==> config.mk <==
export PLATFORM = ihp-sg13g2
export DESIGN_NAME = seg_mux_scan_driver
export DESIGN_NICKNAME = d
export VERILOG_FILES = /design/src/rtl/seg_mux_scan_driver.sv
export SDC_FILE = /design/constraint.sdc
export NUM_CORES = 1
export LEC_CHECK = 0
export BUFFER_PORTS_ARGS = -buffer_cell sg13g2_buf_1
export CAP_MARGIN = 20
export CORE_AREA = 22 22 144 207
export DETAILED_ROUTE_END_ITERATION = 6
export DIE_AREA = 0 0 166 229
export PLACE_DENSITY = 0.52
export SYNTH_ARGS = -nofsm -noshare
export SYNTH_HDL_FRONTEND = slang
export SYNTH_SLANG_ARGS = --single-unit
export TNS_END_PERCENT = 30
==> constraint.sdc <==
create_clock -name clk -period 2.25 [get_ports clk]
set_clock_uncertainty 0.2 [all_clocks]
set_input_delay 0.45 -clock clk [delete_from_list [all_inputs] [get_ports clk]]
set_output_delay 0.45 -clock clk [all_outputs]
set_load 0.05 [all_outputs]
==> src/rtl/seg_mux_scan_driver.sv <==
// Multiplexed common-anode 7-segment scan driver: N hex digits share one segment bus, with
// per-digit blank/blink/dp, leading-zero suppression, dead time and tear-free frame loading.
module seg_mux_scan_driver #(
  parameter int unsigned N_DIGITS      = 4,
  parameter int unsigned CLK_DIV       = 50000,
  parameter int unsigned DEAD_CYCLES   = 2,
  parameter int unsigned BLINK_FRAMES  = 25,
  parameter bit          AN_ACTIVE_LOW = 1'b1
) (
  input  logic                  clk,
  input  logic                  rst_n,
  input  logic [4*N_DIGITS-1:0] digits_in,
  input  logic [N_DIGITS-1:0]   blank_mask,
  input  logic [N_DIGITS-1:0]   blink_mask,
  input  logic [N_DIGITS-1:0]   dp_mask,
  input  logic                  lz_suppress,
  input  logic                  load,
  input  logic                  enable,
  output logic [6:0]            seg,
  output logic                  dp,
  output logic [N_DIGITS-1:0]   an,
  output logic                  frame_tick
);

  localparam int unsigned DivW = (CLK_DIV > 1) ? $clog2(CLK_DIV) : 1;
  localparam int unsigned IdxW = (N_DIGITS > 1) ? $clog2(N_DIGITS) : 1;
  localparam int unsigned FrmW = (BLINK_FRAMES > 1) ? $clog2(BLINK_FRAMES) : 1;

  localparam logic [DivW-1:0]     DivLast = DivW'(CLK_DIV - 1);
  localparam logic [DivW-1:0]     DeadLen = DivW'(DEAD_CYCLES);
  localparam logic [IdxW-1:0]     IdxLast = IdxW'(N_DIGITS - 1);
  localparam logic [FrmW-1:0]     FrmLast = FrmW'(BLINK_FRAMES - 1);
  localparam logic [N_DIGITS-1:0] AnOff   = {N_DIGITS{AN_ACTIVE_LOW}};

  typedef struct packed {
    logic [4*N_DIGITS-1:0] digits;
    logic [N_DIGITS-1:0]   blank;
    logic [N_DIGITS-1:0]   blink;
    logic [N_DIGITS-1:0]   dpm;
    logic                  lz;
  } disp_t;

  function automatic logic [6:0] hex7(input logic [3:0] h);
    logic [6:0] s;
    unique case (h)
      4'h0: s = 7'b1000000;
      4'h1: s = 7'b1111001;
      4'h2: s = 7'b0100100;
      4'h3: s = 7'b0110000;
      4'h4: s = 7'b0011001;
      4'h5: s = 7'b0010010;
      4'h6: s = 7'b0000010;
      4'h7: s = 7'b1111000;
      4'h8: s = 7'b0000000;
      4'h9: s = 7'b0010000;
      4'hA: s = 7'b0001000;
      4'hB: s = 7'b0000011;
      4'hC: s = 7'b1000110;
      4'hD: s = 7'b0100001;
      4'hE: s = 7'b0000110;
      4'hF: s = 7'b0001110;
    endcase
    return s;
  endfunction

  logic [DivW-1:0] div_q, div_d;
  logic [IdxW-1:0] idx_q, idx_d;
  logic [FrmW-1:0] frm_q, frm_d;
  logic            blink_q, blink_d;
  logic            slot_end, frame_end;
  disp_t           pend_q, act_q, pend_in;

  assign slot_end  = enable && (div_q == DivLast);
  assign frame_end = slot_end && (idx_q == IdxLast);

  assign pend_in = '{digits: digits_in, blank: blank_mask, blink: blink_mask,
                     dpm: dp_mask, lz: lz_suppress};

  always_comb begin
    div_d   = div_q;
    idx_d   = idx_q;
    frm_d   = frm_q;
    blink_d = blink_q;
    if (enable) begin
      div_d = slot_end ? '0 : div_q + 1'b1;
    end
    if (slot_end) begin
      idx_d = (idx_q == IdxLast) ? '0 : idx_q + 1'b1;
    end
    if (frame_end) begin
      if (frm_q == FrmLast) begin
        frm_d   = '0;
        blink_d = ~blink_q;
      end else begin
        frm_d = frm_q + 1'b1;
      end
    end
  end

  // A digit is a leading zero when it and every digit above it are zero; digit 0 always shows.
  logic [N_DIGITS-1:0] lz_dark;
  logic                zeros_above, this_zero;

  always_comb begin
    lz_dark     = '0;
    zeros_above = 1'b1;
    this_zero   = 1'b0;
    for (int i = N_DIGITS - 1; i > 0; i--) begin
      this_zero   = (act_q.digits[4*i +: 4] == 4'h0);
      lz_dark[i]  = act_q.lz && this_zero && zeros_above;
      zeros_above = zeros_above && this_zero;
    end
  end

  logic [3:0]          cur_hex;
  logic                cur_dark, cur_dp;
  logic [N_DIGITS-1:0] an_on;

  always_comb begin
    cur_hex  = '0;
    cur_dark = 1'b0;
    cur_dp   = 1'b0;
    an_on    = '0;
    for (int i = 0; i < N_DIGITS; i++) begin
      if (idx_q == IdxW'(i)) begin
        cur_hex  = act_q.digits[4*i +: 4];
        cur_dark = act_q.blank[i] | (act_q.blink[i] & blink_q) | lz_dark[i];
        cur_dp   = act_q.dpm[i];
        an_on[i] = 1'b1;
      end
    end
  end

  logic [6:0]          seg_q, seg_d;
  logic                dp_q, dp_d;
  logic [N_DIGITS-1:0] an_q, an_d;
  logic                tick_q;

  always_comb begin
    seg_d = 7'h7F;
    dp_d  = 1'b1;
    an_d  = AnOff;
    if (enable) begin
      if (!cur_dark) begin
        seg_d = hex7(cur_hex);
        dp_d  = ~cur_dp;
      end
      // Dead time at slot start keeps the previous digit from ghosting onto this one.
      if (div_q >= DeadLen) begin
        an_d = AN_ACTIVE_LOW ? ~an_on : an_on;
      end
    end
  end

  always_ff @(posedge clk or negedge rst_n) begin
    if (!rst_n) begin
      div_q   <= '0;
      idx_q   <= '0;
      frm_q   <= '0;
      blink_q <= 1'b0;
      pend_q  <= '0;
      act_q   <= '0;
      seg_q   <= 7'h7F;
      dp_q    <= 1'b1;
      an_q    <= AnOff;
      tick_q  <= 1'b0;
    end else begin
      div_q   <= div_d;
      idx_q   <= idx_d;
      frm_q   <= frm_d;
      blink_q <= blink_d;
      if (load) begin
        pend_q <= pend_in;
      end
      // Active copy only changes at a frame boundary so a frame never mixes old and new data.
      if (frame_end) begin
        act_q <= pend_q;
      end
      seg_q   <= seg_d;
      dp_q    <= dp_d;
      an_q    <= an_d;
      tick_q  <= frame_end;
    end
  end

  assign seg        = seg_q;
  assign dp         = dp_q;
  assign an         = an_q;
  assign frame_tick = tick_q;

endmodule

==> results.yml, run 1 <==
detailed_routing:
  ant_nets: 0
  via_per_inst: 6.22
  drc_errors: 0
  num_vias: 2574
  wl_metal4_microns: 292
  dr.pass1.iters: 4
  routed_wl_mm: 11.5
  wl_metal3_mm: 5.09
  wl_per_cell_microns: 27.7
  metal2Wirelength_mm: 6.10
  drt_iter0_drc: 134
outcome:
  violations: "fanout limit"
  status: "complete, but fails checks"
place:
  hpwl_mm: 9.16
  routabilityCongestion: 0.510
  dp_cells: 396
  portBuffers: 45
global_routing:
  grt_pass1_vias: 2797
  track_usage: 0.0447
  grt_pass1_wl_mm: 18.4
  grt-ovfl-total: 0
  grt_max_degree: 17
  antenna_found_initial: 0
hold_path:
  min_path_type: "flip-flop to flip-flop"
  hold_depth: 1
  hp-start: "div_q[7]"
  hold_end: "div_q[7]"
power:
  power_frac_seq: 0.590
  swShare: 0.153
  totalPowerFinal_mw: 4.22
  pwr-share-clk: 0.366
  leakagePower_nw: 883
  peakVddDrop_mv: 5.42
  power_density_nw_per_um2: 480
  netSwitchingPower_uw: 646
  p_int_mw: 3.57
  combPwrFrac: 0.044
floorplanning:
  fp.dieArea_sq_um: 38000
  die_h_microns: 229
  rows: 48
  die_w_microns: 166
  ioPinCount: 46
  tap_cells: 0
  initial_utilization: 0.343
  coreArea_sq_um: 22100
final_layout:
  drive_gt1_frac: 0.0580
  stdcell_count: 414
  syn_to_final_growth_pct: 15.8
  antenna_cells: 0
  fin_nets: 448
worst_setup_path:
  r2r_start: "div_q[5]"
  crit_chain: "nor4_1 -> nand2_1 -> nor4_2 -> buf_1 -> buf_1 -> mux2_1"
  slowest_delay_ps: 250
  crit_family: "simple AND/OR/NAND/NOR gates"
  crit_path_frequent_cell: "buf_1"
  crit_path_start_kind: "flip-flop"
  r2r_slack_ps: 490
  crit_path_end_kind: "flip-flop"
  crit_arrival_ps: 1740
  worstPathMaxFanout: 8
  worstSetupPathType: "flip-flop to flip-flop"
  r2r_cells: 6
  required_ps: 2230
  crit_buf_inv: 2
  reg2reg_to: "act_q[1]"
  slowest_stage: "buf_1"
sta:
  rsz0062_at_grt: "false"
  tightestPinTransition_ps: 345
  final_max_slew_viol_count: 0
  tns_ps: 0
  relSlewSlack: 0.862
  final-hold-violation-count: 0
  setup_viol: 0
  post-route-period-util: 0.781
  drv_fanout: 1
  fmax_mhz: 569
  finalCriticalPeriod_ps: 1760
clock_tree:
  ctsResizeCount: 0
  clk_latency_ps: 300
  cts_buffers: 17
  clock_path_buffers: 2
  clockRootBuffer: "buf_8"
  clock-sinks: 95
  cts_tree: "done"
  postCtsSetupBuffers: 0
  cts_hold_buf: 0
  htreeDepth: 4
  clkTransAtPathRegs_ps: 30
logic_synthesis:
  ys_warn_count: 1
  synth_nets: 361
  ys_ff_latch: 95
  avgSynthCellArea_sq_um: 23.1
  synthCells: 328
  syn_area_sq_um: 7590
  ys_types: 29
  seq_area_frac_synth: 0.613
flow_run:
  maxCapViolCount: 0
-- final cells by class --
type	instances	area, sq um
timing repair buffer	81	593
multi-input combinational	201	2690
sequential	95	4650
fill	1334	13300
inverter	19	103
clock inverter	1	5.44
clock buffer	17	749
-- power groups by stage --
stage	logic (mW)	clock network, mW	registers [mW]
6_report	0.186	1.54	2.49
4_1_cts	0.189	1.58	2.49
5_1_grt	0.206	1.65	2.50
3_3_place_gp	0.188	0	2.51
3_5_place_dp	0.189	0	2.51
2_1_floorplan	0.127	0	2.48
-- sequential cells by signal (all words and copies together) (netlist names) --
register / flops
an: 4
seg: 7
frame_tick: 1
div_q: 16
frm_q: 5
blink_q: 1
act_q: 29
idx_q: 2
dp: 1
pend_q: 29
-- cells by family (layout without fill, tap and decap cells) --
group / after synthesis / after routing / synth area share
flops: 95 / 95 / 0.613
simple gates: 95 / 95 / 0.117
mux: 64 / 64 / 0.166
buf+inv: 32 / 118 / 0.0330
xor+xnor: 22 / 22 / 0.0421
compound gates: 20 / 20 / 0.0284
-- cells in the final DEF (no fill, tap or decap), types with 6 or more instances in the layout --
cell      Yosys  layout
buf_16        0      16
buf_1         8      78
nand2_1      19      19
mux2_1       59      59
o21ai_1       7       7
inv_1        19      20
nor3_1        7       7
xnor2_1      17      17
nand3_1       9       9
nor2b_1       6       6
a21oi_1       6       6
dfrbpq_1     95      95
nor2_1       19      19
a221oi_1      6       6
nand4_1       8       8
nor4_1        9       9
-- routing by layer --
metal / part of all wire / vias to the layer above / GRT usage
Metal1: - / 1414 / -
Metal2: 0.53 / 1108 / 0.115
Metal3: 0.44 / 52 / 0.0697
Metal4: 0.025 / 0 / 0
Metal5: 0 / - / 0
-- stage by stage --
stage | setup WS [ps] | hold slack, ps | instance area (sq um) | util
after floorplan | 492 | 65.8 | 7590 | -
after global placement | 310 | 82.5 | 8040 | 0.363
after detailed placement | 280 | 81.7 | 8040 | 0.363
after CTS | 470 | 98.3 | 8790 | 0.397
after global routing | 334 | 111 | 8790 | 0.397
final | 492 | 96.5 | 8790 | 0.397
-- worst max path at each step --
stage / start / to / cells past startpoint
finish: div_q[5] / act_q[1] / 6
floorplan: enable / act_q[18] / 5
detailed placement: enable / blink_q / 8
global route: div_q[8] / frm_q[1] / 7
global placement: enable / act_q[23] / 7
CTS: div_q[5] / act_q[1] / 6
-- Yosys cell counts --
cell | instances | area, sq um
nor4_1 | 9 | 98.0
nand4_1 | 8 | 87.1
and2_2 | 1 | 10.9
xnor2_1 | 17 | 247
or3_2 | 1 | 14.5
o21ai_1 | 7 | 63.5
or2_1 | 1 | 9.07
a21oi_1 | 6 | 54.4
buf_8 | 3 | 70.8
nor4_2 | 2 | 43.5
nor2_1 | 19 | 138
buf_2 | 2 | 18.1
inv_1 | 19 | 103
dfrbpq_1 | 95 | 4650
or4_1 | 1 | 14.5
xor2_1 | 5 | 72.6
and3_1 | 3 | 38.1
a221oi_1 | 6 | 87.1
and4_1 | 3 | 43.5
nand2b_1 | 2 | 18.1
buf_1 | 8 | 58.1
nor2b_1 | 6 | 54.4
and2_1 | 4 | 36.3
mux2_1 | 59 | 1070
a22oi_1 | 1 | 10.8
mux4_1 | 5 | 191
nand3_1 | 9 | 81.6
nand2_1 | 19 | 138
nor3_1 | 7 | 63.5
Power figures use the tool's default switching activity.
==> run 2, diff against run 1 <==
--- a/config.mk
+++ b/config.mk
@@ -5,12 +5,13 @@
 export SDC_FILE = /design/constraint.sdc
 export NUM_CORES = 1
 export LEC_CHECK = 0
+export ABC_AREA = 1
 export BUFFER_PORTS_ARGS = -buffer_cell sg13g2_buf_1
 export CAP_MARGIN = 20
 export CORE_AREA = 22 22 144 207
 export DETAILED_ROUTE_END_ITERATION = 6
 export DIE_AREA = 0 0 166 229
-export PLACE_DENSITY = 0.52
+export PLACE_DENSITY = 0.51
 export SYNTH_ARGS = -nofsm -noshare
 export SYNTH_HDL_FRONTEND = slang
 export SYNTH_SLANG_ARGS = --single-unit
==> constraint.sdc (replaced) <==
create_clock -name clk -period 1.8 [get_ports clk]
set_clock_uncertainty 0.2 [all_clocks]
set_input_delay 0.36 -clock clk [delete_from_list [all_inputs] [get_ports clk]]
set_output_delay 0.36 -clock clk [all_outputs]
set_load 0.05 [all_outputs]
==> run 2 against run 1 <==
  * The run still ends with fanout limit unresolved
  * Clock power rose by 25%
  * Sequential power rose by 24%
  * Via count grew 22%
  * Synthesized cell count rose by 39%
  * Area after synthesis is 0.26% lower
  * Critical path depth rose by 3
  * Worst setup slack worse by 320 ps
  * Non-clock buffer count is 21 higher
  * Global-route usage grew 0.29 points
  * Maximum frequency increased by 8.2%
  * Critical endpoint is now act_q[20]
==> results.yml, run 2 <==
floorplanning:
  rows: 48
  tap_cells: 0
  die_h_microns: 229
  die_w_microns: 166
  initial_utilization: 0.342
  coreArea_sq_um: 22100
  fp.dieArea_sq_um: 38000
  ioPinCount: 46
hold_path:
  hold_end: "pend_q[3]"
  hold_depth: 3
  min_path_type: "input pin to flip-flop"
  hp-start: "dp_mask[2]"
logic_synthesis:
  syn_area_sq_um: 7570
  synth_nets: 489
  ys_warn_count: 1
  yosysTopAreaCellShare: 0.615
  ys_ff_latch: 95
  avgSynthCellArea_sq_um: 16.6
  yosysMostFrequentCell: "dfrbpq_1"
  seq_area_frac_synth: 0.615
  ys_types: 26
  ys.flop_type: "dfrbpq_1"
  synth.area.top_cells: "dfrbpq_1, nor2_1, nand2_1, a21oi_1, inv_1"
  ys_top_cells_by_count: "dfrbpq_1, inv_1, nor2_1"
  synth_area_leader_cell: "dfrbpq_1"
  synthCells: 456
worst_setup_path:
  slowest_delay_ps: 180
  worstSetupPathType: "flip-flop to flip-flop"
  crit_chain: "inv_1 -> nand2_1 -> nor4_1 -> nand3_1 -> nor2_2 -> buf_4 -> buf_1 -> nor2_1 -> a21oi_1"
  crit_family: "simple AND/OR/NAND/NOR gates"
  r2r_start: "div_q[12]"
  crit_path_end_kind: "flip-flop"
  crit_buf_inv: 3
  crit_path_start_kind: "flip-flop"
  reg2reg_to: "act_q[20]"
  r2r_cells: 9
  crit_arrival_ps: 1590
  slowest_stage: "dfrbpq_1"
  worstPathMaxFanout: 8
  required_ps: 1770
  r2r_slack_ps: 180
power:
  netSwitchingPower_uw: 811
  swShare: 0.154
  power_density_nw_per_um2: 582
  pwr-share-clk: 0.365
  p_int_mw: 4.45
  combPwrFrac: 0.049
  leakagePower_nw: 868
  power_frac_seq: 0.585
  peakVddDrop_mv: 4.52
sta:
  setup_ws_ps: 175
  drv_fanout: 1
  setup_viol: 0
  final-hold-violation-count: 0
  tightestPinTransition_ps: 232
  final_max_slew_viol_count: 0
  post-route-period-util: 0.903
  fmax_mhz: 615
  finalCriticalPeriod_ps: 1620
  rsz0062_at_grt: "false"
  relSlewSlack: 0.907
  worst_hold_slack_ps: 24.2
outcome:
  status: "complete, but fails checks"
  violations: "fanout limit"
clock_tree:
  postCtsSetupBuffers: 0
  clk_latency_ps: 300
  clock_path_buffers: 2
  cts_buffers: 17
  htreeDepth: 4
  clockRootBuffer: "buf_8"
  clkTransAtPathRegs_ps: 30
  cts_tree: "done"
  clock-sinks: 95
detailed_routing:
  num_vias: 3149
  wl_per_cell_microns: 22.5
  drt_iter0_drc: 104
  ant_nets: 0
  drc_errors: 0
  via_per_inst: 5.61
  routed_wl_mm: 12.6
  dr.pass1.iters: 4
final_layout:
  regArea_sq_um: 4650
  final_common_cell: "dfrbpq_1"
  reg_top3: "act_q: 29 flops, pend_q: 29 flops, div_q: 16 flops"
  syn_to_final_growth_pct: 19.5
  stdcell_count: 561
  antenna_cells: 0
  fin_util: 0.409
  fin_nets: 595
  drive_gt1_frac: 0.0606
  nFillCells: 1369
  mostFrequentLayoutCells: "dfrbpq_1, buf_1, inv_1"
  multiInputGateArea_sq_um: 2390
  stdcell_area_sq_um: 9050
place:
  routabilityCongestion: 0.509
  dp_cells: 535
  hpwl_mm: 10.3
  portBuffers: 45
  placed_area_sq_um: 8160
  place_ws_ps: -17.2
global_routing:
  grt_pass1_wl_mm: 20.3
  track_usage: 0.0476
  grt_max_degree: 17
  grt-ovfl-total: 0
  antenna_found_initial: 0
  grt_pass1_vias: 3232
flow_run:
  maxCapViolCount: 0
==> run 2: tightest hold or removal path: stages <==
cell,delay [ps]
buf_1,50
nand2_1,40
o21ai_1,40
==> run 2: area by class of cell <==
class / instances / share of cell area
Clock inverter: 1 / 0.000602
Clock buffer: 17 / 0.0828
Timing Repair Buffer: 102 / 0.0938
Sequential cell: 95 / 0.514
Inverter: 73 / 0.0441
Multi-Input combinational cell: 273 / 0.264
==> run 2: how the worst max path moves through the flow <==
| stage | start | end | depth (start not counted) |
|---|---|---|---|
| finish | div_q[12] | act_q[20] | 9 |
| global route | div_q[12] | act_q[11] | 9 |
| CTS | div_q[12] | act_q[28] | 9 |
| detailed placement | enable | act_q[28] | 9 |
| global placement | enable | act_q[28] | 9 |
| floorplan | enable | div_q[15] | 9 |
==> run 2: logic make-up after synthesis <==
logic type,after synthesis,synth area share
buffers and inverters,88,0.0698
and+or+nand+nor,173,0.185
xor gates and xnor gates,10,0.0192
DFF,95,0.615
AOI/OAI and AO/OA,90,0.111
==> run 2: metrics by stage <==
step | power (mW) | TNS, ps
final | 5.26 | 0
after detailed placement | 3.36 | -53.8
after global placement | 3.35 | 0
after floorplan | 3.25 | 0
after CTS | 5.31 | 0
after global routing | 5.44 | 0
==> run 2: power by group through the flow <==
stage	Sequential [mW]	Combinational [mW]	Clock, mW
global placement	3.10	0.251	0
floorplan	3.09	0.162	0
detailed placement	3.11	0.254	0
global route	3.09	0.296	2.05
finish	3.08	0.259	1.92
CTS	3.08	0.261	1.97
==> run 2: metal layers <==
layer	GRT usage	routed length, microns	up-vias
Metal1	-	-	1754
Metal2	0.125	7020	1360
Metal3	0.0723	5390	35
Metal4	0	235	0
Metal5	0	0	-
==> run 2: timing repair <==
action,in CTS,in global routing
hold buffers,4,4
endpoints found under the hold margin,4,4
gates resized for setup,0,2
endpoints found under the setup margin,0,6
